The PDK used here is IHP SG13G2 with a modified .lib file: the timing, capacitance and power values were changed, while the .lef, .gds and wire RC files are unchanged. All results below are for the modified .lib, and differ from what the original PDK gives.

`src/rtl/rv32i_memtop.sv`:
```
// -----------------------------------------------------------------------------
// rv32i_memtop -- memory stage of the RV32I five-stage pipeline.
//
// Takes the EX/MEM pipeline register and performs loads and stores on a
// req/ack data bus with an abort timeout. It aligns and extends load data,
// stalls the upstream stages while a transfer is in flight, registers results
// towards wbTop, and forwards the MEM-stage writeback to idTop.
//
// Bus handshake: d_rd_req / d_wr_req rise on the edge that enters REQ and stay
// high, with d_addr / d_be / d_wdata held stable, until the cycle in which
// d_ack is sampled high (or the timeout fires). That cycle completes the
// transfer and the requests drop on the following edge. d_ack has no meaning
// while no request is high.
//
// Ports
//   clk, reset                  clock; synchronous active-low reset
//   pc_in, iw_in, alu_in        EX/MEM register: PC, instruction, ALU result/address
//   rs2_data_in                 store data
//   wb_reg_in, wb_en_in         destination register and writeback enable
//   w_en_in                     memory/io write enable (forwarded only)
//   d_addr, d_wdata, d_be       bus word address, lane-replicated data, byte enables
//   d_rd_req, d_wr_req          bus read / write requests
//   d_ack, d_rdata              bus completion and read data
//   mem_stall                   freeze IF/ID/EX and hold EX/MEM
//   bus_err                     one-cycle pulse on misaligned access or timeout
//   pc_out, iw_out, alu_out     registered pass-through to wbTop
//   mem_data_out                registered extended load data (0 for non-loads)
//   wb_reg_out, wb_en_out       registered writeback target and enable
//   df_mem_*                    combinational forwarding to idTop
//   dbg_state                   FSM state (0 = IDLE, 1 = REQ)
// -----------------------------------------------------------------------------
module rv32i_memtop #(
   parameter int          TIMEOUT_CYCLES = 255,
   parameter logic [31:0] NOP_IW         = 32'h0000_0013
) (
   input  logic        clk,
   input  logic        reset,
   input  logic [31:0] pc_in,
   input  logic [31:0] iw_in,
   input  logic [31:0] alu_in,
   input  logic [31:0] rs2_data_in,
   input  logic [4:0]  wb_reg_in,
   input  logic        wb_en_in,
   input  logic        w_en_in,
   output logic [31:0] d_addr,
   output logic [31:0] d_wdata,
   output logic [3:0]  d_be,
   output logic        d_rd_req,
   output logic        d_wr_req,
   input  logic        d_ack,
   input  logic [31:0] d_rdata,
   output logic        mem_stall,
   output logic        bus_err,
   output logic [31:0] pc_out,
   output logic [31:0] iw_out,
   output logic [31:0] alu_out,
   output logic [31:0] mem_data_out,
   output logic [4:0]  wb_reg_out,
   output logic        wb_en_out,
   output logic        df_mem_enable,
   output logic [4:0]  df_mem_reg,
   output logic [31:0] df_mem_data,
   output logic        df_w_en_mem,
   output logic        dbg_state
);

   typedef enum logic {S_IDLE = 1'b0, S_REQ = 1'b1} state_t;

   // Counter value seen during the last REQ cycle before abort.
   localparam logic [7:0] TO_LAST = 8'(TIMEOUT_CYCLES - 1);

   state_t      r_state;
   logic [7:0]  r_cnt;
   logic        r_rd_req, r_wr_req;
   logic [31:0] r_addr, r_wdata;
   logic [3:0]  r_be;
   logic [31:0] r_pc, r_iw, r_alu, r_mem_data;
   logic [4:0]  r_wb_reg;
   logic        r_wb_en, r_bus_err;

   logic [6:0]  w_opcode;
   logic [2:0]  w_f3;
   logic        w_load, w_store, w_misal, w_go;
   logic        w_in_req, w_timeout, w_done, w_capture;
   logic [7:0]  w_byte;
   logic [15:0] w_half;
   logic [31:0] w_ext, w_wdata;
   logic [3:0]  w_be;

   assign w_opcode = iw_in[6:0];
   assign w_f3     = iw_in[14:12];

   assign w_load  = (w_opcode == 7'b0000011) &&
                    (w_f3 == 3'b000 || w_f3 == 3'b001 || w_f3 == 3'b010 ||
                     w_f3 == 3'b100 || w_f3 == 3'b101);
   assign w_store = (w_opcode == 7'b0100011) &&
                    (w_f3 == 3'b000 || w_f3 == 3'b001 || w_f3 == 3'b010);

   // f3[1:0] encodes access size for both loads and stores (00 B, 01 H, 10 W).
   assign w_misal = (w_load || w_store) &&
                    ((w_f3[1:0] == 2'b01 && alu_in[0]) ||
                     (w_f3[1:0] == 2'b10 && alu_in[1:0] != 2'b00));
   assign w_go    = (w_load || w_store) && !w_misal;

   assign w_in_req  = (r_state == S_REQ);
   // Ack wins over a coincident timeout.
   assign w_timeout = w_in_req && !d_ack && (r_cnt == TO_LAST);
   assign w_done    = w_in_req && (d_ack || w_timeout);
   assign w_capture = (!w_in_req && !w_go) || w_done;

   // Load alignment and extension from the addressed lane.
   always_comb begin
      w_byte = d_rdata[7:0];
      case (alu_in[1:0])
         2'b01:   w_byte = d_rdata[15:8];
         2'b10:   w_byte = d_rdata[23:16];
         2'b11:   w_byte = d_rdata[31:24];
         default: w_byte = d_rdata[7:0];
      endcase
      w_half = alu_in[1] ? d_rdata[31:16] : d_rdata[15:0];
      case (w_f3)
         3'b000:  w_ext = {{24{w_byte[7]}}, w_byte};
         3'b001:  w_ext = {{16{w_half[15]}}, w_half};
         3'b100:  w_ext = {24'h0, w_byte};
         3'b101:  w_ext = {16'h0, w_half};
         default: w_ext = d_rdata;
      endcase
   end

   // Store lanes: data is replicated so the byte enables alone pick the lane.
   always_comb begin
      w_be    = 4'b1111;
      w_wdata = rs2_data_in;
      if (w_store) begin
         case (w_f3[1:0])
            2'b00: begin
               w_be    = 4'b0001 << alu_in[1:0];
               w_wdata = {4{rs2_data_in[7:0]}};
            end
            2'b01: begin
               w_be    = 4'b0011 << alu_in[1:0];
               w_wdata = {2{rs2_data_in[15:0]}};
            end
            default: begin
               w_be    = 4'b1111;
               w_wdata = rs2_data_in;
            end
         endcase
      end
   end

   always_ff @(posedge clk) begin
      if (!reset) begin
         r_state    <= S_IDLE;
         r_cnt      <= 8'd0;
         r_rd_req   <= 1'b0;
         r_wr_req   <= 1'b0;
         r_addr     <= 32'h0;
         r_wdata    <= 32'h0;
         r_be       <= 4'h0;
         r_pc       <= 32'h0;
         r_iw       <= 32'h0;
         r_alu      <= 32'h0;
         r_mem_data <= 32'h0;
         r_wb_reg   <= 5'd0;
         r_wb_en    <= 1'b0;
         r_bus_err  <= 1'b0;
      end else begin
         if (w_capture) begin
            r_pc       <= pc_in;
            r_iw       <= iw_in;
            r_alu      <= alu_in;
            r_wb_reg   <= wb_reg_in;
            // Misaligned or aborted accesses retire without writeback.
            r_wb_en    <= wb_en_in && !(w_misal && !w_in_req) && !w_timeout;
            r_mem_data <= (w_in_req && d_ack && w_load) ? w_ext : 32'h0;
            r_bus_err  <= (w_misal && !w_in_req) || w_timeout;
         end else begin
            // Bubble towards wbTop while the transfer is outstanding.
            r_iw       <= NOP_IW;
            r_wb_en    <= 1'b0;
            r_mem_data <= 32'h0;
            r_bus_err  <= 1'b0;
         end

         if (r_state == S_IDLE) begin
            if (w_go) begin
               r_state  <= S_REQ;
               r_cnt    <= 8'd0;
               r_rd_req <= w_load;
               r_wr_req <= w_store;
               r_addr   <= {alu_in[31:2], 2'b00};
               r_be     <= w_be;
               r_wdata  <= w_wdata;
            end
         end else begin
            if (w_done) begin
               r_state  <= S_IDLE;
               r_cnt    <= 8'd0;
               r_rd_req <= 1'b0;
               r_wr_req <= 1'b0;
            end else begin
               r_cnt <= r_cnt + 8'd1;
            end
         end
      end
   end

   assign mem_stall = (!w_in_req && w_go) || (w_in_req && !w_done);

   assign d_addr   = r_addr;
   assign d_wdata  = r_wdata;
   assign d_be     = r_be;
   assign d_rd_req = r_rd_req;
   assign d_wr_req = r_wr_req;

   assign pc_out       = r_pc;
   assign iw_out       = r_iw;
   assign alu_out      = r_alu;
   assign mem_data_out = r_mem_data;
   assign wb_reg_out   = r_wb_reg;
   assign wb_en_out    = r_wb_en;
   assign bus_err      = r_bus_err;
   assign dbg_state    = r_state;

   // A load's value is only known in the cycle its ack arrives.
   assign df_mem_enable = wb_en_in && !(w_load && !(w_in_req && d_ack));
   assign df_mem_reg    = wb_reg_in;
   assign df_mem_data   = w_load ? w_ext : alu_in;
   assign df_w_en_mem   = w_en_in;

endmodule

```
`config.mk`:
```
export PLATFORM = ihp-sg13g2
export DESIGN_NAME = rv32i_memtop
export DESIGN_NICKNAME = d
export VERILOG_FILES = /design/src/rtl/rv32i_memtop.sv
export SDC_FILE = /design/constraint.sdc
export NUM_CORES = 1
export LEC_CHECK = 0
export ABC_AREA = 0
export ABC_CLOCK_PERIOD_IN_PS = 1950
export BUFFER_PORTS_ARGS = -buffer_cell sg13g2_buf_1
export CAP_MARGIN = 20
export CORE_MARGIN = 20
export CORE_UTILIZATION = 44
export DETAILED_ROUTE_END_ITERATION = 7
export LIB_FILES = /design/modified/sg13g2_stdcell_typ_1p20V_25C.lib
export PLACE_DENSITY = 0.83
export REMOVE_ABC_BUFFERS = 1
export SETUP_SLACK_MARGIN = 0.3
export SYNTH_ARGS = -nofsm -noshare
export SYNTH_HDL_FRONTEND = slang
export SYNTH_SLANG_ARGS = --single-unit
```
`constraint.sdc`:
```
create_clock -name clk -period 1.95 [get_ports clk]
set_input_delay 0.2925 -clock clk [delete_from_list [all_inputs] [get_ports clk]]
set_output_delay 0.2925 -clock clk [all_outputs]
set_load 0.01 [all_outputs]
```
`ihp-sg13g2_excerpts/config.mk`:
```
# From ihp-sg13g2/config.mk (excerpt)
# A value set with ?= is a default, which the design's own settings replace.
export DONT_USE_CELLS += \
sg13g2_lgcp_1 \
sg13g2_sighold \
sg13g2_slgcp_1 \
sg13g2_dfrbp_2
export IO_PLACER_V ?= Metal2
export IO_PLACER_H ?= Metal3
export CORE_MARGIN ?= 17.5
export PLACE_DENSITY ?= 0.65
export MIN_ROUTING_LAYER    ?= Metal2
export MAX_ROUTING_LAYER    ?= Metal5
```
`ihp-sg13g2_excerpts/tech.lef`:
```
# From ihp-sg13g2/lef/sg13g2_tech.lef (excerpt)
LAYER Metal2
  TYPE ROUTING ;
  DIRECTION VERTICAL ;
  PITCH 0.48 ;
  WIDTH 0.20 ;
END Metal2
LAYER Metal3
  TYPE ROUTING ;
  DIRECTION HORIZONTAL ;
  PITCH 0.42 ;
  WIDTH 0.20 ;
END Metal3
LAYER Metal4
  TYPE ROUTING ;
  DIRECTION VERTICAL ;
  PITCH 0.48 ;
  WIDTH 0.20 ;
END Metal4
LAYER Metal5
  TYPE ROUTING ;
  DIRECTION HORIZONTAL ;
  PITCH 0.42 ;
  WIDTH 0.20 ;
END Metal5
# From ihp-sg13g2/lef/sg13g2_stdcell.lef (excerpt)
SITE CoreSite
  CLASS CORE ;
  SIZE 0.48 BY 3.78 ;
END CoreSite
```
`ihp-sg13g2_excerpts/setRC.tcl`:
```
# From ihp-sg13g2/setRC.tcl (excerpt)
# Resistance in kohm and capacitance in pF, per um of wire. Final timing uses extracted values instead.
set_layer_rc -layer Metal2 -resistance 2.53519E-03 -capacitance 1.69121E-04
set_layer_rc -layer Metal3 -resistance 1.54329E-03 -capacitance 1.82832E-04
set_layer_rc -layer Metal4 -resistance 6.31424E-04 -capacitance 1.66454E-04
set_layer_rc -layer Metal5 -resistance 6.84051E-04 -capacitance 8.57431E-05
set_wire_rc -signal -resistance 2.07259E-03 -capacitance 1.73072E-04
set_wire_rc -clock -resistance 2.48603E-03 -capacitance 1.44812E-04
```
`ihp-sg13g2_excerpts/modified/cells.lib`:
```
/* Modified .lib (not the original IHP SG13G2 values) */
/* An excerpt, not the whole library; the values are the modified ones that the flow read. Cells:
   for some kinds of gate, the type with the most instances after synthesis of the first run. Some
   cells of the worst setup path after layout of the first run are included. Delay tables are given
   for some arcs of that path, cut to the rows and columns near its slews and loads. Where several
   tables fit an arc's edges, the slowest sets its delay; tables that set no delay on this path are
   left out. Further tables are examples, with their first few index points only. Everything else is
   left out. */
/* /design/modified/sg13g2_stdcell_typ_1p20V_25C.lib (modified) */
library (sg13g2_stdcell_typ_1p20V_25C) {
  delay_model : table_lookup;
  capacitive_load_unit (1,pf);
  leakage_power_unit : "1pW";
  time_unit : "1ns";
  voltage_unit : "1V";
  nom_voltage : 1.2;
  power_lut_template (POWER_7x7ds1) {
    variable_1 : input_transition_time;
    variable_2 : total_output_net_capacitance;
  }
  lu_table_template (TIMING_DELAY_7x7ds1) {
    variable_1 : input_net_transition;
    variable_2 : total_output_net_capacitance;
  }
  power_lut_template (passive_POWER_7x1ds1) {
    variable_1 : input_transition_time;
  }
  cell (sg13g2_a21oi_1) {
    area : 9.072;
    cell_leakage_power : 80.1339;
    pin (Y) {
      direction : "output";
      function : "!((A1*A2)+B1)";
      timing () {
        related_pin : "A1";
        timing_sense : negative_unate;
        timing_type : combinational;
        cell_rise (TIMING_DELAY_7x7ds1) {
          index_1 ("0.0186, 0.0966, 0.174");
          index_2 ("0.001, 0.0234");
          values ( \
            "0.0408119, 0.155472", \
            "0.0632036, 0.183711", \
            "0.0754608, 0.207453" \
          );
        }
      }
    }
    pin (A1) {
      direction : "input";
      capacitance : 0.00253169;
      rise_capacitance : 0.00250817;
      fall_capacitance : 0.00255521;
    }
    pin (A2) {
      direction : "input";
      capacitance : 0.00256157;
      rise_capacitance : 0.00260049;
      fall_capacitance : 0.00252265;
    }
    pin (B1) {
      direction : "input";
      capacitance : 0.00241776;
      rise_capacitance : 0.00247699;
      fall_capacitance : 0.00235854;
    }
  }
  cell (sg13g2_and2_1) {
    area : 9.072;
    cell_leakage_power : 101.831;
    pin (X) {
      direction : "output";
      function : "(A*B)";
      timing () {
        related_pin : "B";
        timing_sense : positive_unate;
        timing_type : combinational;
        cell_fall (TIMING_DELAY_7x7ds1) {
          index_1 ("0.0966, 0.174, 0.3294");
          index_2 ("0.001, 0.0234, 0.039");
          values ( \
            "0.0593932, 0.0945604, 0.116031", \
            "0.0737258, 0.109715, 0.131259", \
            "0.0940693, 0.13218, 0.153721" \
          );
        }
      }
    }
    pin (A) {
      direction : "input";
      capacitance : 0.00239001;
      rise_capacitance : 0.00239171;
      fall_capacitance : 0.0023883;
    }
    pin (B) {
      direction : "input";
      capacitance : 0.00238395;
      rise_capacitance : 0.00243413;
      fall_capacitance : 0.00233378;
    }
  }
  cell (sg13g2_buf_1) {
    area : 7.2576;
    cell_leakage_power : 99.2853;
    pin (X) {
      direction : "output";
      function : "A";
      timing () {
        related_pin : "A";
        timing_sense : positive_unate;
        timing_type : combinational;
        cell_rise (TIMING_DELAY_7x7ds1) {
          index_1 ("0.0966, 0.174");
          index_2 ("0.039, 0.0648");
          values ( \
            "0.18516, 0.254102", \
            "0.205769, 0.274828" \
          );
        }
        cell_fall (TIMING_DELAY_7x7ds1) {
          index_1 ("0.0186, 0.0966");
          index_2 ("0.001, 0.0234, 0.039, 0.0648");
          values ( \
            "0.0505904, 0.103575, 0.137063, 0.192161", \
            "0.082062, 0.136451, 0.170002, 0.225144" \
          );
        }
      }
    }
    pin (A) {
      direction : "input";
      capacitance : 0.00210495;
      rise_capacitance : 0.00213224;
      fall_capacitance : 0.00207767;
    }
  }
  cell (sg13g2_buf_2) {
    area : 9.072;
    pin (X) {
      direction : "output";
      function : "A";
      timing () {
        related_pin : "A";
        timing_sense : positive_unate;
        timing_type : combinational;
        cell_rise (TIMING_DELAY_7x7ds1) {
          index_1 ("0.0966, 0.174");
          index_2 ("0.001, 0.0468, 0.078");
          values ( \
            "0.0897681, 0.158134, 0.200102", \
            "0.113024, 0.182812, 0.224844" \
          );
        }
      }
    }
    pin (A) {
      direction : "input";
      capacitance : 0.00243591;
      rise_capacitance : 0.00247659;
      fall_capacitance : 0.00239523;
    }
  }
  cell (sg13g2_dfrbpq_1) {
    area : 48.9888;
    cell_leakage_power : 301.204;
    pin (Q) {
      direction : "output";
      function : "IQ";
      timing () {
        related_pin : "CLK";
        timing_sense : non_unate;
        timing_type : rising_edge;
        cell_rise (TIMING_DELAY_7x7ds1) {
          index_1 ("0.0186, 0.0966, 0.174");
          index_2 ("0.001, 0.0234");
          values ( \
            "0.134428, 0.190538", \
            "0.166739, 0.223344", \
            "0.188815, 0.245315" \
          );
        }
      }
    }
    pin (CLK) {
      direction : "input";
      capacitance : 0.00204956;
      rise_capacitance : 0.00219732;
      fall_capacitance : 0.00187718;
      internal_power () {
        rise_power (passive_POWER_7x1ds1) {
          index_1 ("0.0186, 0.0966, 0.174");
          values ( \
            "0.00629668, 0.00607648, 0.00609153" \
          );
        }
      }
    }
    pin (D) {
      direction : "input";
      capacitance : 0.00105052;
      rise_capacitance : 0.00104305;
      fall_capacitance : 0.00105799;
    }
    pin (RESET_B) {
      direction : "input";
      capacitance : 0.00376413;
      rise_capacitance : 0.00377148;
      fall_capacitance : 0.003758;
    }
    ff (IQ,IQN) {
      clear : "RESET_B'";
      clocked_on : "CLK";
      next_state : "D";
    }
  }
  cell (sg13g2_inv_1) {
    area : 5.4432;
    cell_leakage_power : 33.3917;
    pin (Y) {
      direction : "output";
      function : "!(A)";
      timing () {
        related_pin : "A";
        timing_sense : negative_unate;
        timing_type : combinational;
        cell_rise (TIMING_DELAY_7x7ds1) {
          index_1 ("0.0186, 0.0966, 0.174");
          index_2 ("0.001, 0.0234, 0.039");
          values ( \
            "0.0154235, 0.0636727, 0.0961028", \
            "0.0298751, 0.0955342, 0.129256", \
            "0.0370945, 0.120773, 0.158428" \
          );
        }
      }
    }
    pin (A) {
      direction : "input";
      capacitance : 0.00252336;
      rise_capacitance : 0.0025689;
      fall_capacitance : 0.00247782;
    }
  }
  cell (sg13g2_mux2_1) {
    area : 18.144;
    cell_leakage_power : 128.096;
    pin (X) {
      direction : "output";
      function : "(!S*A0)+(S*A1)";
      timing () {
        related_pin : "S";
        timing_sense : negative_unate;
        timing_type : combinational;
        when : "(A0 * !A1)";
        cell_fall (TIMING_DELAY_7x7ds1) {
          index_1 ("0.0966, 0.174, 0.3294");
          index_2 ("0.001, 0.0234");
          values ( \
            "0.151353, 0.209437", \
            "0.170074, 0.228055", \
            "0.196928, 0.254991" \
          );
        }
      }
    }
    pin (A0) {
      direction : "input";
      capacitance : 0.00214102;
      rise_capacitance : 0.00217372;
      fall_capacitance : 0.00210832;
    }
    pin (A1) {
      direction : "input";
      capacitance : 0.00222115;
      rise_capacitance : 0.00225371;
      fall_capacitance : 0.00218859;
    }
    pin (S) {
      direction : "input";
      capacitance : 0.00388874;
      rise_capacitance : 0.00392437;
      fall_capacitance : 0.0038531;
    }
  }
  cell (sg13g2_nand2_1) {
    area : 7.2576;
    cell_leakage_power : 59.3093;
    pin (Y) {
      direction : "output";
      function : "!(A*B)";
      timing () {
        related_pin : "A";
        timing_sense : negative_unate;
        timing_type : combinational;
        cell_rise (TIMING_DELAY_7x7ds1) {
          index_1 ("0.0186, 0.0966");
          index_2 ("0.001, 0.0234");
          values ( \
            "0.0186288, 0.0712254", \
            "0.0358386, 0.106201" \
          );
        }
      }
      internal_power () {
        related_pin : "B";
        rise_power (POWER_7x7ds1) {
          index_1 ("0.0186, 0.0966");
          index_2 ("0.001, 0.0234, 0.039");
          values ( \
            "0.00168797, 0.00181564, 0.00179428", \
            "0.00155596, 0.00169785, 0.00170234" \
          );
        }
      }
    }
    pin (A) {
      direction : "input";
      capacitance : 0.00210673;
      rise_capacitance : 0.00213718;
      fall_capacitance : 0.00207628;
    }
    pin (B) {
      direction : "input";
      capacitance : 0.00217403;
      rise_capacitance : 0.0022601;
      fall_capacitance : 0.00208795;
    }
  }
  cell (sg13g2_nor2_1) {
    area : 7.2576;
    cell_leakage_power : 66.3388;
    pin (Y) {
      direction : "output";
      function : "!(A+B)";
    }
    pin (A) {
      direction : "input";
      capacitance : 0.00231092;
      rise_capacitance : 0.00228926;
      fall_capacitance : 0.00233258;
    }
    pin (B) {
      direction : "input";
      capacitance : 0.00221849;
      rise_capacitance : 0.00227451;
      fall_capacitance : 0.00216246;
    }
  }
  cell (sg13g2_nor4_2) {
    area : 21.7728;
    pin (Y) {
      direction : "output";
      function : "!(A+B+C+D)";
      timing () {
        related_pin : "C";
        timing_sense : negative_unate;
        timing_type : combinational;
        cell_rise (TIMING_DELAY_7x7ds1) {
          index_1 ("0.0186, 0.0966");
          index_2 ("0.001, 0.0468, 0.078");
          values ( \
            "0.053064, 0.212573, 0.31955", \
            "0.0667957, 0.227725, 0.335025" \
          );
        }
      }
    }
    pin (A) {
      direction : "input";
      capacitance : 0.00437675;
      rise_capacitance : 0.00432619;
      fall_capacitance : 0.0044273;
    }
    pin (B) {
      direction : "input";
      capacitance : 0.00434504;
      rise_capacitance : 0.00433186;
      fall_capacitance : 0.00435822;
    }
    pin (C) {
      direction : "input";
      capacitance : 0.00431077;
      rise_capacitance : 0.00433211;
      fall_capacitance : 0.00428942;
    }
    pin (D) {
      direction : "input";
      capacitance : 0.00420582;
      rise_capacitance : 0.0043462;
      fall_capacitance : 0.00406544;
    }
  }
  cell (sg13g2_o21ai_1) {
    area : 9.072;
    cell_leakage_power : 75.984;
    pin (Y) {
      direction : "output";
      function : "!((A1+A2)*B1)";
      timing () {
        related_pin : "A1";
        timing_sense : negative_unate;
        timing_type : combinational;
        cell_rise (TIMING_DELAY_7x7ds1) {
          index_1 ("0.0186, 0.0966, 0.174");
          index_2 ("0.001, 0.0234, 0.039");
          values ( \
            "0.062831, 0.210209, 0.311125", \
            "0.0896274, 0.24067, 0.341852", \
            "0.107051, 0.266739, 0.368291" \
          );
        }
      }
      internal_power () {
        related_pin : "B1";
        rise_power (POWER_7x7ds1) {
          index_1 ("0.0186, 0.0966");
          index_2 ("0.001, 0.0234, 0.039");
          values ( \
            "0.00117378, 0.00152972, 0.00152444", \
            "0.00106748, 0.00136613, 0.00139314" \
          );
        }
      }
    }
    pin (A1) {
      direction : "input";
      capacitance : 0.00337155;
      rise_capacitance : 0.00346418;
      fall_capacitance : 0.00327892;
    }
    pin (A2) {
      direction : "input";
      capacitance : 0.0033406;
      rise_capacitance : 0.00352754;
      fall_capacitance : 0.00315366;
    }
    pin (B1) {
      direction : "input";
      capacitance : 0.00320963;
      rise_capacitance : 0.00329962;
      fall_capacitance : 0.00311964;
    }
  }
  cell (sg13g2_or2_1) {
    area : 9.072;
    cell_leakage_power : 47.1069;
    pin (X) {
      direction : "output";
      function : "(A+B)";
      timing () {
        related_pin : "A";
        timing_sense : positive_unate;
        timing_type : combinational;
        cell_rise (TIMING_DELAY_7x7ds1) {
          index_1 ("0.0186, 0.0966, 0.174");
          index_2 ("0.001, 0.0234");
          values ( \
            "0.0428387, 0.0929792", \
            "0.0710831, 0.121621", \
            "0.0892977, 0.140497" \
          );
        }
      }
    }
    pin (A) {
      direction : "input";
      capacitance : 0.00227125;
      rise_capacitance : 0.00226256;
      fall_capacitance : 0.00227993;
    }
    pin (B) {
      direction : "input";
      capacitance : 0.00211335;
      rise_capacitance : 0.00216104;
      fall_capacitance : 0.00206565;
    }
  }
  cell (sg13g2_tiehi) {
    area : 7.2576;
    cell_leakage_power : 27.2911;
    pin (L_HI) {
      direction : "output";
      function : "1";
    }
  }
  cell (sg13g2_xnor2_1) {
    area : 14.5152;
    cell_leakage_power : 91.5405;
    pin (Y) {
      direction : "output";
      function : "!(A^B)";
      timing () {
        related_pin : "A";
        timing_sense : non_unate;
        timing_type : combinational;
        cell_rise (TIMING_DELAY_7x7ds1) {
          index_1 ("0.0186, 0.0966");
          index_2 ("0.001, 0.0234");
          values ( \
            "0.0505884, 0.173366", \
            "0.0762022, 0.203282" \
          );
        }
      }
    }
    pin (A) {
      direction : "input";
      capacitance : 0.00567801;
      rise_capacitance : 0.00571153;
      fall_capacitance : 0.00564449;
    }
    pin (B) {
      direction : "input";
      capacitance : 0.00513919;
      rise_capacitance : 0.00516071;
      fall_capacitance : 0.00511768;
    }
  }
}
```
(results with the modified .lib)
; After elaboration in Yosys (flattened, before gate mapping)
; Index checks and enable logic that the tools add are counted.
[totals]
ff_bits = 212
in_bits = 170
elab_cells = 98
[op_classes]
add_sub_neg = 1
n_eq_ne = 13
shift = 2
muxes = 20
bitwise_logic = 1
n_reduce_logical = 46
[op_table]
columns = cell, n
row1 = $pmux 32 s4, 1
row2 = $mux 32, 2
row3 = $pmux 32 s2, 1
row4 = $mux 8, 3
row5 = $pmux 8 s3, 1
row6 = $logic_and 1x1->1, 19
row7 = $mux 16, 1
row8 = $logic_or 1x1->1, 10
row9 = $logic_not 1->1, 9
row10 = $add 8x1->8 const B, 1
row11 = $eq 8x8->1 const B, 1
row12 = $mux 1, 8
row13 = $pmux 4 s2, 1
row14 = $eq 7x2->1 const B, 1
row15 = $eq 7x6->1 const B, 1
row16 = $eq 2x2->1 const B, 3
row17 = $eq 3x3->1 const B, 2
row18 = $reduce_and 2->1, 3
row19 = $mux 5, 1
row20 = $eq 2x1->1 const B, 2
row21 = $mux 4, 1
row22 = $reduce_bool 2->1, 2
row23 = $shl 1x2->4 const A, 1
row24 = $shl 2x2->4 const A, 1
row25 = other kinds (7), 7

; Longest topological paths before layout
; Gate-level depths: netlist of the first run.
[depth]
word_depth = 14
depth_mapped = 10
mapped_depth_nobuf = 6

; Worst setup path after synthesis of the first run
; Ideal clock, no wire load.
[synth_timing]
path_kind = input port to output port
from = in alu_in[0]
to = out df_mem_data[20]
t_arrival_ps = 1035
slack_ps = 622
stages = 8
n_path_buf = 3
cell_sequence = buf_4 > mux4_1 > nor2b_1 > o21ai_1 > buf_2 > buf_8 > a21oi_1 > a21o_1
[synth_via]
elab_chain_cells = 4
elab_cells_between_ends = 6
cone_classes = eq/ne (3) / mux (3)
[synth_lines]
columns = item, line
row1 = "start, declared", 40  ; input logic [31:0] alu_in,
row2 = $eq 2x2->1 or $eq 2x1->1 (tied branches), 114  ; case (alu_in[1:0])
row3 = $pmux 8 s3 *, 114
row4 = $pmux 32 s4 *, 121  ; case (w_f3)
row5 = $mux 32 *, 229  ; assign df_mem_data = w_load ? w_ext : alu_in;
row6 = "end, declared", 62  ; output logic [31:0] df_mem_data,
; Every way passes the cells marked *; elsewhere a longest branch is shown, timed or not.

; Worst setup path after layout of the first run
[layout_timing]
from = in iw_in[13]
to = out df_mem_data[2]
[layout_via]
elab_chain_cells = 7
elab_cells_between_ends = 12
cone_classes = eq/ne (4) / mux (2) / reduce/logical (6)
[layout_lines]
columns = item, line
row1 = "start, declared", 39  ; input logic [31:0] iw_in,
row2 = $eq 3x1->1 or $logic_not 3->1 (tied branches), "94, 121"
row3 = $logic_or 1x1->1 (3 in a row), 94  ; (w_f3 == 3'b000 || w_f3 == 3'b001 || w_f3 == 3'b010 ||
row4 = $logic_or 1x1->1, 95  ; w_f3 == 3'b100 || w_f3 == 3'b101);
row5 = $logic_and 1x1->1, 93  ; assign w_load = (w_opcode == 7'b0000011) &&
row6 = $mux 32 *, 229
; Marks and branches as above.

; Cells and area after synthesis of the first run, for the excerpt's cell types
[synth_cell_usage]
columns = lib_cell, n, area_um2
row1 = dfrbpq_1, 212, 10385.6
row2 = o21ai_1, 208, 1887.0
row3 = nand2_1, 190, 1378.9
row4 = and2_1, 117, 1061.4
row5 = a21oi_1, 91, 825.6
row6 = buf_1, 50, 362.9
row7 = mux2_1, 30, 544.3
row8 = inv_1, 30, 163.3
row9 = buf_2, 28, 254.0
row10 = nor2_1, 11, 79.8
row11 = or2_1, 2, 18.1
row12 = nor4_2, 1, 21.8
row13 = xnor2_1, 1, 14.5
row14 = tiehi, 1, 7.3
row15 = types not in the excerpt (23), 165, 2287.3
row16 = all cells, 1137, 19291.9

; Cell delays on the worst setup path of the routed design of the first run
; Loads are pin plus wire capacitance. Wire resistance can move a delay away from a plain table lookup.
[layout_path_start]
path_kind = input port to output port
port_arrival_ns = 0.2925
[layout_arcs]
columns = lib_cell, pins, edges, wire_delay_in_ns, input_transition_ns, output_load_pF, cell_delay_ns
row1 = buf_1, A -> X, fall -> fall, 0.0001, 0.0003, 0.0316, 0.1130
row2 = and2_1, B -> X, fall -> fall, 0.0004, 0.0990, 0.0064, 0.0682
row3 = nor4_2, C -> Y, fall -> rise, 0.0000, 0.0193, 0.0156, 0.1038
row4 = buf_2, A -> X, rise -> rise, 0.0002, 0.1077, 0.0188, 0.1196
row5 = and2_1, A -> X, rise -> rise, 0.0005, 0.0488, 0.0469, 0.1292
row6 = buf_1, A -> X, rise -> rise, 0.0022, 0.1200, 0.0445, 0.2059
row7 = mux2_1, S -> X, rise -> fall, 0.0004, 0.1788, 0.0096, 0.1931
row8 = buf_1, A -> X, fall -> fall, 0.0001, 0.0469, 0.0158, 0.0972
[layout_capture]
t_arrival_ns = 1.3270
required_ns = 1.6575
slack_ns = 0.3305

(results with the modified .lib)
==> metrics.yaml, run 1 <==
drc_errors: 0
grt_pass1_vias: 10155
core_area_sq_um: 42600
synth-xor-area-share_pct: 0.150
portBuffers: 411
crit_buf_inv: 4
drv_fanout: 0
die_x_um: 249
fin_crit_ps: 1620
utilization_pct: 58.6
netlist_instances: 1137
synth_comb_area_leader: "simple AND/OR/NAND/NOR gates"
fin_nets: 2009
ir_drop_mv: 5.17
max_freq_mhz: 617
io-pin-count: 416
grt_pass1_wl_mm: 79.2
ant_nets: 0
clk_path_buf_depth: 3
powerDensity_nw_per_um2: 270
finalHoldViolCount: 0
wl_per_cell_um: 29.7
nFillCells: 2288
die_y_um: 249
yosysTopAreaCell: "dfrbpq_1"
min_path_type: "primary input to register"
p_leak_nw: 659
outcome: "completed"
initial_core_util_pct: 45.3
routabilityCongestion: 0.579
num_tap_cells: 0
grt_max_degree: 9
drv_slew: 0
power_mw: 6.75
area_growth_pct: 29.4
avgSynthCellArea_sq_um: 17.0
drtIter0Drc: 579
ys_seq_elements: 212
synthMuxAreaShare_pct: 3.02
grt-ovfl-total: 0
holdBufCountCts: 0
drt_first_pass_iters: 5
cts_buffers: 32
rsz0062_at_grt: "yes"
synthSimpleGateAreaFrac_pct: 17.6
hold_ws_ps: 129
yosys_warnings: 1
grt_usage_pct: 11.3
max-cap-violations: 0
cp_cell_sequence: "buf_1 > and2_1 > nor4_2 > buf_2 > and2_1 > buf_1 > mux2_1 > buf_1"
fin_skew_ps: 14.2
die_area_sq_um: 62200
ys_seq_area_share_pct: 53.8
worstSetupPathType: "primary input to output port"
setup_viol: 0
h-tree-depth: 2
cp_common_cell: "buf_1"
cts.clk_slew.worst_paths_ps: 20
numClockSinks: 212
routed_wl_mm: 54.7
finalCritPeriodShare_pct: 83.1
cp-end-kind: "output port"
num_antenna_cells: 0
relSlewSlack_pct: 90.0
root_buffer: "buf_8"
synth_top_area_share_pct: 53.8
critPathSlowestCell: "buf_1"
via_per_inst: 5.66
ys_types: 37
vias: 10414
antenna_found_initial: 0
yosys-top-cells-area: "dfrbpq_1 (54%), o21ai_1 (9.8%), nand2_1 (7.1%), and2_1 (5.5%), a21oi_1 (4.3%)"
arrival_ps: 1330
rows: 54
cp.required_ps: 1660
drive_above_1_share_pct: 3.75
dpl.hpwl_mm: 45.3
critPathMaxStageDelay_ps: 210
synth_compound_area_share_pct: 16.7
syn-cell-area_sq_um: 19300
max_slew.worst_pin.slew_ps: 252
path_delay_family: "buffers and inverters"
clk_latency_ps: 280
cts_tree: "built"
cp_max_fo: 8
start_kind: "primary input"
## worst paths after layout
| check | startpoint | end | slack [ps] | cells past startpoint |
|---|---|---|---|---|
| setup / recovery | iw_in[13] | df_mem_data[2] | 330 | 8 |
| hold / removal | iw_in[10] | iw_out[10]$_SDFF_PN0_ | 130 | 2 |
| setup reg to reg | r_cnt[3]$_SDFFE_PN0P_ | iw_out[22]$_SDFF_PN0_ | 580 | 8 |
| hold reg to reg | d_be[2]$_SDFFE_PN0P_ | d_be[2]$_SDFFE_PN0P_ | 230 | 2 |
## synth_stat cells
library cell and instances:
or2_1 2, buf_4 7, mux2_1 30, nand3_1 27, buf_2 28, o21ai_1 208
nor2_2 2, a21oi_1 91, nand2_2 1, and4_1 4, a22oi_1 17, xor2_1 1
nand4_1 13, nand2b_1 14, nor3_1 7, a221oi_1 4, nand2_1 190, buf_16 3
buf_1 50, nand3b_1 1, dfrbpq_1 212, inv_1 30, buf_8 27, nor3_2 2
xnor2_1 1, tielo 1, nor2_1 11, nor2b_1 5, a21oi_2 1, and2_1 117
and3_1 4, mux4_1 1, inv_4 1, nor4_2 1, nor4_1 2, a21o_1 20
tiehi 1
## timing repair
item / in CTS / in global routing
gates cloned: 0 / 0
pin swaps: 2 / 3
setup buffers: 3 / 4
setup endpoints to repair: 22 / 18
gates resized for setup: 5 / 8
## metrics by stage
step / instances / cell area (sq um) / setup slack (ps) / TNS [ps]
2_1_floorplan: 1234 / 19300 / -33.6 / -263
3_3_place_gp: 1797 / 23500 / 154 / 0
3_5_place_dp: 1798 / 23500 / 113 / 0
4_1_cts: 1835 / 24900 / 292 / 0
5_1_grt: 1839 / 25000 / 277 / 0
6_report: 1839 / 25000 / 331 / 0
## cell families (layout without fill, tap and decap cells)
kind of cell    after synthesis  in the layout
simple gates                403            403
compound gates              341            341
flops                       212            212
buf+inv                     146            636
mux                          31             31
other cells                   2            214
xor+xnor                      2              2
## routing by layer
metal	track usage (%)	vias to the layer above	wire, um
Metal5	0	-	0
Metal4	0.656	0	3100
Metal3	16.5	398	23000
Metal2	29.3	4827	28500
Metal1	-	5189	-
## layout by cell type, fill, tap and decap left out, types with 5 or more instances in the layout
cell type	n
buf_1	546
dfrbpq_1	212
tiehi	212
o21ai_1	208
nand2_1	189
and2_1	117
a21oi_1	91
inv_1	30
mux2_1	30
buf_16	28
nand3_1	27
buf_2	23
a21o_1	20
a22oi_1	17
nand2b_1	14
nand4_1	13
nor2_1	10
nor3_1	7
buf_8	6
nor2b_1	5
## power breakdown
| group | internal [mW] | switching, mW |
|---|---|---|
| combinational | 0.180 | 0.372 |
| clock | 1.63 | 1.11 |
| sequential | 3.42 | 0.0275 |
| total | 5.23 | 1.51 |
## layout make-up
| type | instances | area (sq um) | area share, % |
|---|---|---|---|
| sequential | 212 | 10400 | 41.6 |
| multi-input combinational | 777 | 7230 | 29.0 |
| timing repair buffer | 571 | 4200 | 16.8 |
| tie | 214 | 1550 | 6.22 |
| clock buffer | 34 | 1410 | 5.66 |
| inverter | 31 | 174 | 0.698 |
## state kept, by name (all words and copies together) (netlist names)
register	cells
alu_out	32
d_wdata	32
iw_out	32
mem_data_out	32
pc_out	32
d_addr	30
r_cnt	8
wb_reg_out	5
d_be	4
bus_err	1
d_rd_req	1
d_wr_req	1
dbg_state	1
wb_en_out	1
No activity file was read; power rests on OpenSTA's default activity.
==> run 2, diff against run 1 <==
--- a/config.mk
+++ b/config.mk
@@ -5,15 +5,15 @@
 export SDC_FILE = /design/constraint.sdc
 export NUM_CORES = 1
 export LEC_CHECK = 0
-export ABC_AREA = 0
-export ABC_CLOCK_PERIOD_IN_PS = 1950
+export ABC_AREA = 1
+export ABC_CLOCK_PERIOD_IN_PS = 1700
 export BUFFER_PORTS_ARGS = -buffer_cell sg13g2_buf_1
 export CAP_MARGIN = 20
 export CORE_MARGIN = 20
 export CORE_UTILIZATION = 44
 export DETAILED_ROUTE_END_ITERATION = 7
 export LIB_FILES = /design/modified/sg13g2_stdcell_typ_1p20V_25C.lib
-export PLACE_DENSITY = 0.83
+export PLACE_DENSITY = 0.82
 export REMOVE_ABC_BUFFERS = 1
 export SETUP_SLACK_MARGIN = 0.3
 export SYNTH_ARGS = -nofsm -noshare
==> constraint.sdc (replaced) <==
create_clock -name clk -period 1.7 [get_ports clk]
set_input_delay 0.255 -clock clk [delete_from_list [all_inputs] [get_ports clk]]
set_output_delay 0.255 -clock clk [all_outputs]
set_load 0.01 [all_outputs]
(results with the modified .lib)
==> run 2 against run 1 <==
  * Total power up 15%
  * Wire length rose by 2.0%
  * Via count rose by 0.75%
  * Core utilization fell by 0.15 points
  * First-iteration DRC count decreased by 0.69%
  * Sequential power grew 15%
  * Clock-buffer cell count unchanged
  * Flip-flop and latch count did not move
==> metrics.yaml, run 2 <==
num_tap_cells: 0  # unchanged
crit_buf_inv: 5  # was 4
layout_common_cells: "buf_1 (523), nor2_1 (473), dfrbpq_1 (212), tiehi (212), nor2b_1 (160)"  # was buf_1 (546), dfrbpq_1 (212), tiehi (212)
wl_per_cell_um: 27.5  # was 29.7 um
relSlewSlack_pct: 89.2  # was 90.0%
drc_errors: 0  # unchanged
avgSynthCellArea_sq_um: 15.0  # was 17.0 sq um
sw_frac_of_total_pct: 22.4  # about the same
antenna_found_initial: 0  # unchanged
arrival_ps: 1070  # was 1330 ps
core_area_sq_um: 44200  # was 42,600 sq um
rrSetupSlack_ps: 500  # was 580 ps
ir_drop_mv: 7.20  # was 5.17 mV
routedLengthmetal2_mm: 29.1  # was 28.5 mm
metal4_length_mm: 3.63  # was 3.10 mm
fin_nets: 2198  # was 2,009
worstHoldStart: "iw_in[27]"  # was iw_in[10]
synth.most_common_cell: "nor2_1"  # was dfrbpq_1
num_antenna_cells: 0  # unchanged
yosysTopAreaCell: "dfrbpq_1"  # unchanged
fin_skew_ps: 9.33  # was 14.2 ps
die_x_um: 253  # was 249 um
cp_max_fo: 8  # unchanged
rr_worst_depth: 11  # was 8
max_slew.worst_pin.slew_ps: 271  # was 252 ps
cp_common_cell: "nor2_1"  # was buf_1
power_frac_seq_pct: 51.0  # was 51.1%
area_growth_pct: 29.1  # was 29.4%
h-tree-depth: 2  # unchanged
reg2reg_to: "iw_out[18]$_SDFF_PN0_"  # was iw_out[22]$_SDFF_PN0_
synth-xor-area-share_pct: 0.290  # was 0.150%
initial_core_util_pct: 45.2  # was 45.3%
portBuffers: 411  # unchanged
synthMuxAreaShare_pct: 0  # was 3.02%
cp-end-kind: "output port"  # unchanged
cts.clk_slew.worst_paths_ps: 20  # about the same
drt_first_pass_iters: 5  # unchanged
path_delay_family: "buffers and inverters"  # unchanged
drtIter0Drc: 575  # was 579
dr_wl_metal3_mm: 23.0  # about the same
drv_slew: 0  # unchanged
numClockSinks: 212  # unchanged
p_leak_nw: 680  # was 659 nW
via_per_inst: 5.17  # was 5.66
timing.rr.start: "r_cnt[2]$_SDFFE_PN0P_"  # was r_cnt[3]$_SDFFE_PN0P_
ant_nets: 0  # unchanged
power.share.combinational_pct: 8.2  # about the same
p_clk_share_pct: 40.8  # was 40.7%
drive_above_1_share_pct: 6.07  # was 3.75%
ys_seq_elements: 212  # unchanged
rsz0062_at_grt: "yes"  # unchanged
synth_top_area_share_pct: 51.9  # was 53.8%
root_buffer: "buf_8"  # unchanged
top_layer_used: "Metal4"  # unchanged
grt-ovfl-total: 0  # unchanged
finalHoldViolCount: 0  # unchanged
worstSetupPathType: "primary input to output port"  # unchanged
grt_usage_pct: 11.2  # was 11.3%
grt_pass1_wl_mm: 81.4  # was 79.2 mm
max-cap-violations: 0  # unchanged
syn-cell-area_sq_um: 20000  # was 19,300 sq um
holdBufCountCts: 0  # unchanged
critPathMaxStageDelay_ps: 150  # was 210 ps
max_freq_mhz: 755
powerDensity_nw_per_um2: 301  # was 270 nW/um^2
grt_max_degree: 9  # unchanged
routabilityCongestion: 0.639  # was 0.579
synth_compound_area_share_pct: 1.58  # was 16.7%
min_to: "iw_out[27]$_SDFF_PN0_"  # was iw_out[10]$_SDFF_PN0_
setup_viol: 0  # unchanged
hold_depth: 2  # unchanged
cp.required_ps: 1440  # was 1660 ps
p_switching_mw: 1.74  # was 1.51 mW
synth_comb_area_leader: "simple AND/OR/NAND/NOR gates"  # unchanged
cp_cell_sequence: "buf_1 > inv_1 > nor2_1 > nor2_1 > nor2_1 > nor2_1 > nor2_2 > buf_8 > buf_2 > nor3_1 > nor2_1 > buf_1"  # was buf_1 > and2_1 > nor4_2 > buf_2 > and2_1 > buf_1 > mux2_1 > buf_1
hold_ws_ps: 86.5  # was 129 ps
nFillCells: 2454  # was 2,288
vias: 10492  # was 10,414
min_path_type: "primary input to register"  # unchanged
post_dp_cell_area_sq_um: 24300  # was 23,500 sq um
cts_tree: "built"  # unchanged
clk_latency_ps: 280  # about the same
stdcell_area_sq_um: 25800  # was 25,000 sq um
dpl.hpwl_mm: 46.8  # was 45.3 mm
yosys-top-cells-area: "dfrbpq_1 (52%), nor2_1 (17%), nor2b_1 (7.3%), nor3_1 (7.2%), nor3_2 (3.4%)"  # was dfrbpq_1 (54%), o21ai_1 (9.8%), nand2_1 (7.1%), and2_1 (5.5%), a21oi_1 (4.3%)
io-pin-count: 416  # unchanged
cts_buffers: 32  # unchanged
critPathSlowestCell: "buf_1"  # unchanged
grt_pass1_vias: 10491  # was 10,155
outcome: "completed"  # unchanged
finalCritPeriodShare_pct: 77.9
synth.top_cells.by_count: "nor2_1 (475), dfrbpq_1 (212), nor2b_1 (160), nor3_1 (158), inv_1 (103)"  # was dfrbpq_1 (212), o21ai_1 (208), nand2_1 (190), and2_1 (117), a21oi_1 (91)
ys_seq_area_share_pct: 51.9  # was 53.8%
die_y_um: 253  # was 249 um
die_area_sq_um: 64100  # was 62,200 sq um
ys_types: 28  # was 37
yosys_warnings: 1  # unchanged
rows: 55  # was 54
synthSimpleGateAreaFrac_pct: 36.8  # was 17.6%
final_common_cell: "buf_1"  # unchanged
clk_path_buf_depth: 3  # unchanged
netlist_instances: 1329  # was 1,137
fin_crit_ps: 1320
start_kind: "primary input"  # unchanged
routed_wl_mm: 55.7  # was 54.7 mm
synthFlopType: "dfrbpq_1"  # unchanged
drv_fanout: 0  # unchanged
internal_power_mw: 6.02  # was 5.23 mW
[run 2: changes by cell type after synthesis, moves of 30 or more]
cell     change
nor2b_1    +155
inv_1       +73
nor2_1     +464
nor3_1     +151
a21oi_1     -70
mux2_1      -30
o21ai_1    -205
nand2_1    -173
nor3_2      +40
and2_1     -116
[run 2: layer usage]
metal   GRT usage [%]  vias to the layer above
Metal3           16.5                      377
Metal4           1.14                        0
Metal5              0                        -
Metal1              -                     5470
Metal2           28.7                     4645
[run 2: through the flow]
step | instances | power (mW) | setup WS (ps) | TNS [ps] | util, %
floorplan | 1446 | 4.30 | -549 | -67060 | -
global placement | 1989 | 4.59 | 214 | 0 | 55.0
detailed placement | 1989 | 4.61 | 169 | 0 | 55.0
CTS | 2026 | 7.80 | 282 | 0 | 58.2
global route | 2028 | 8.08 | 271 | 0 | 58.4
finish | 2028 | 7.76 | 376 | 0 | 58.4
[run 2: repair_timing]
item,4_1_cts,5_1_grt
setup endpoints to repair,25,57
pin swaps,1,2
resized for setup,4,14
setup buffers,3,2
gates cloned,0,0
[run 2: power by group through the flow]
stage / combinational, mW / sequential (mW) / clock, mW
after CTS: 0.626 / 3.96 / 3.22
final: 0.637 / 3.96 / 3.16
after global placement: 0.608 / 3.98 / 0
after floorplan: 0.288 / 4.01 / 0
after detailed placement: 0.622 / 3.99 / 0
after global routing: 0.723 / 3.97 / 3.39
[run 2: cell families after synthesis]
group | count (synthesis)
simple gates | 873
other cells | 2
flops | 212
xor+xnor | 4
compound gates | 33
buf+inv | 205
[run 2: worst max-delay path by stage]
stage              start  cells after the start                   end  slack, ps
6_report       alu_in[0]                     12       df_mem_data[26]        380
5_1_grt        iw_in[13]                      9        df_mem_data[8]        270
3_3_place_gp   alu_in[1]                     10        df_mem_data[0]        210
2_1_floorplan   iw_in[6]                      8  wb_en_out$_SDFF_PN0_       -550
3_5_place_dp   alu_in[1]                     10        df_mem_data[0]        170
4_1_cts        iw_in[12]                     12       df_mem_data[26]        280
[run 2: area by class of cell]
type / count / area (sq um) / share of cell area (%)
tie cells: 214 / 1550 / 6.01
flip-flops and latches: 212 / 10400 / 40.2
inverters: 110 / 621 / 2.40
clock buffers: 34 / 1410 / 5.47
multi-input cells: 910 / 7780 / 30.1
repair buffers: 548 / 4070 / 15.8
==> run 3, diff against run 2 <==
--- a/config.mk
+++ b/config.mk
@@ -5,15 +5,15 @@
 export SDC_FILE = /design/constraint.sdc
 export NUM_CORES = 1
 export LEC_CHECK = 0
-export ABC_AREA = 1
-export ABC_CLOCK_PERIOD_IN_PS = 1700
+export ABC_AREA = 0
+export ABC_CLOCK_PERIOD_IN_PS = 1300
 export BUFFER_PORTS_ARGS = -buffer_cell sg13g2_buf_1
 export CAP_MARGIN = 20
 export CORE_MARGIN = 20
 export CORE_UTILIZATION = 44
 export DETAILED_ROUTE_END_ITERATION = 7
 export LIB_FILES = /design/modified/sg13g2_stdcell_typ_1p20V_25C.lib
-export PLACE_DENSITY = 0.82
+export PLACE_DENSITY = 0.83
 export REMOVE_ABC_BUFFERS = 1
 export SETUP_SLACK_MARGIN = 0.3
 export SYNTH_ARGS = -nofsm -noshare
==> constraint.sdc (replaced) <==
create_clock -name clk -period 1.3 [get_ports clk]
set_input_delay 0.195 -clock clk [delete_from_list [all_inputs] [get_ports clk]]
set_output_delay 0.195 -clock clk [all_outputs]
set_load 0.01 [all_outputs]
(results with the modified .lib)
==> run 3 against run 2 <==
  * Die area shrank 3.0%
  * Flip-flop and latch count is the same
  * Cell area grew 14%
  * Worst hold slack lost 55 ps
  * Setup slack lost 330 ps
  * Sequential power grew 31%
  * Final cell count shrank 2.2%
  * Clock skew grew 3.8 ps
  * Critical endpoint is now mem_data_out[2]$_SDFF_PN0_
  * Largest cell class unchanged
  * Largest power group unchanged
==> metrics.yaml, run 3 (same netlist as run 1, synthesis figures left out) <==
reg2reg_to: "bus_err$_SDFF_PN0_"  # was iw_out[18]$_SDFF_PN0_
core_area_sq_um: 42600  # was 44,200 sq um
h-tree-depth: 2  # unchanged
via_per_inst: 5.82  # was 5.17
worstSetupPathType: "primary input to register"  # was primary input to output port
cp_common_cell: "buf_1"  # was nor2_1
crit_start: "alu_in[0]"  # unchanged
vias: 11543  # was 10,492
cp_cell_sequence: "buf_16 > buf_8 > nor2b_2 > buf_1 > nor2_2 > a22oi_1 > o21ai_1 > buf_1 > buf_1 > buf_1 > buf_1 > buf_1 > buf_1 > buf_1 > buf_1 > buf_1 > and2_1"  # was buf_1 > inv_1 > nor2_1 > nor2_1 > nor2_1 > nor2_1 > nor2_2 > buf_8 > buf_2 > nor3_1 > nor2_1 > buf_1
grt-ovfl-total: 0  # unchanged
p_leak_nw: 647  # was 680 nW
dpl.hpwl_mm: 46.3  # was 46.8 mm
grt_usage_pct: 11.9  # was 11.2%
rr_worst_depth: 14  # was 11
drive_above_1_share_pct: 17.9  # was 6.07%
start_kind: "primary input"  # unchanged
worstHoldStart: "iw_in[27]"  # unchanged
max_slew.worst_pin.slew_ps: 261  # was 271 ps
nFillCells: 1863  # was 2,454
ir_drop_mv: 9.00  # was 7.20 mV
io-pin-count: 416  # unchanged
min_path_type: "primary input to register"  # unchanged
clk_path_buf_depth: 3  # unchanged
powerDensity_nw_per_um2: 352  # was 301 nW/um^2
cts.clk_slew.worst_paths_ps: 30  # was 20 ps
max_freq_mhz: 798
die_x_um: 249  # was 253 um
clk_latency_ps: 290  # was 280 ps
num_tap_cells: 0  # unchanged
cp_max_fo: 7  # was 8
layout_common_cells: "buf_1 (522), tiehi (212), o21ai_1 (208)"  # was buf_1 (523), nor2_1 (473), dfrbpq_1 (212), tiehi (212), nor2b_1 (160)
drtIter0Drc: 809  # was 575
routedLengthmetal2_mm: 32.0  # was 29.1 mm
cts_tree: "built"  # unchanged
fin_nets: 2154  # was 2,198
max-cap-violations: 0  # unchanged
grt_max_degree: 9  # unchanged
final_common_cell: "buf_1"  # unchanged
setup_viol: 0  # unchanged
routabilityCongestion: 0.585  # was 0.639
timing.rr.start: "r_cnt[5]$_SDFFE_PN0P_"  # was r_cnt[2]$_SDFFE_PN0P_
ant_nets: 0  # unchanged
drc_errors: 0  # unchanged
initial_core_util_pct: 45.3  # was 45.2%
rsz0062_at_grt: "yes"  # unchanged
cts_buffers: 32  # unchanged
critPathMaxStageDelay_ps: 150  # about the same
outcome: "completed"  # unchanged
critPathSlowestCell: "o21ai_1"  # was buf_1
area_growth_pct: 53.0  # was 29.1%
hold_ws_ps: 31.3  # was 86.5 ps
root_buffer: "buf_8"  # unchanged
dr_wl_metal3_mm: 24.6  # was 23.0 mm
power_mw: 10.4  # was 7.76 mW
drt_first_pass_iters: 5  # unchanged
hold_depth: 2  # unchanged
num_antenna_cells: 0  # unchanged
portBuffers: 411  # unchanged
cp.required_ps: 1490  # was 1440 ps
wl_per_cell_um: 31.3  # was 27.5 um
finalHoldViolCount: 0  # unchanged
antenna_found_initial: 0  # unchanged
grt_pass1_wl_mm: 83.5  # was 81.4 mm
die_area_sq_um: 62200  # was 64,100 sq um
fin_crit_ps: 1250
finalCritPeriodShare_pct: 96.4
arrival_ps: 1440  # was 1070 ps
drv_fanout: 0  # unchanged
fin_skew_ps: 13.1  # was 9.33 ps
min_to: "iw_out[27]$_SDFF_PN0_"  # unchanged
grt_pass1_vias: 10709  # was 10,491
numClockSinks: 212  # unchanged
rrSetupSlack_ps: 90  # was 500 ps
routed_wl_mm: 62.1  # was 55.7 mm
metal4_length_mm: 5.50  # was 3.63 mm
rows: 54  # was 55
cp-end-kind: "register"  # was output port
drv_slew: 0  # unchanged
die_y_um: 249  # was 253 um
relSlewSlack_pct: 89.6  # was 89.2%
## run 3: changes by cell type in the layout (fill, tap and decap cells not counted), moves of 75 or more
cell and change:
nor2_1 -464, o21ai_1 +205, nor2b_1 -158, nor3_1 -152
nand2_1 +128, and2_1 +115, inv_1 -75
## run 3: worst max path at each step
stage | end | slack, ps | depth (start not counted)
floorplan | d_wdata[10]$_SDFFE_PN0P_ | -570 | 5
global placement | d_be[0]$_SDFFE_PN0P_ | -80 | 9
detailed placement | d_addr[21]$_SDFFE_PN0P_ | -110 | 9
CTS | df_mem_data[30] | 70 | 9
global route | df_mem_data[18] | -6 | 9
finish | mem_data_out[2]$_SDFF_PN0_ | 50 | 17
## run 3: routing by layer
| layer | share of wire, % | GRT usage, % | vias up |
|---|---|---|---|
| Metal5 | 0.090 | 0 | - |
| Metal4 | 8.9 | 1.12 | 10 |
| Metal3 | 40 | 16.9 | 681 |
| Metal2 | 52 | 31.3 | 5369 |
| Metal1 | - | - | 5483 |
## run 3: cell type report
class | count | area [sq um] | share of cell area [%]
Timing Repair Buffer | 716 | 8190 | 27.8
Clock buffer | 34 | 1410 | 4.78
Tie cell | 214 | 1550 | 5.26
Multi-Input combinational cell | 777 | 7780 | 26.3
Inverter | 31 | 187 | 0.633
Sequential cell | 212 | 10400 | 35.2
## run 3: worst max-delay path, delay by kind of cell
family | cells | cell delay [ps]
simple gates | 3 | 170
buf+inv | 12 | 810
compound gates | 2 | 260
## run 3: metrics by stage
stage	instances	setup TNS, ps	setup WS, ps	utilization (%)	cell area, sq um
6_report	1984	0	47.1	69.2	29500
2_1_floorplan	1234	-76880	-567	-	19300
5_1_grt	1984	-6.23	-6.23	69.2	29500
4_1_cts	1921	0	72.3	62.9	26800
3_5_place_dp	1835	-5500	-110	56.8	24200
3_3_place_gp	1834	-3430	-75.5	56.7	24200
## run 3: timing repair
item                                   CTS  global route
gates resized for setup                145           264
endpoints found under the hold margin    0             7
hold buffers                             0             7
setup buffers                           52            56
setup endpoints to repair              190           202
pin swaps                               15           168
## run 3: where the power goes
| group | total (mW) | switching, mW | internal [mW] |
|---|---|---|---|
| registers | 5.18 | 0.0447 | 5.13 |
| logic | 1.05 | 0.646 | 0.408 |
| clock network | 4.16 | 1.71 | 2.45 |
| total | 10.4 | 2.40 | 7.99 |
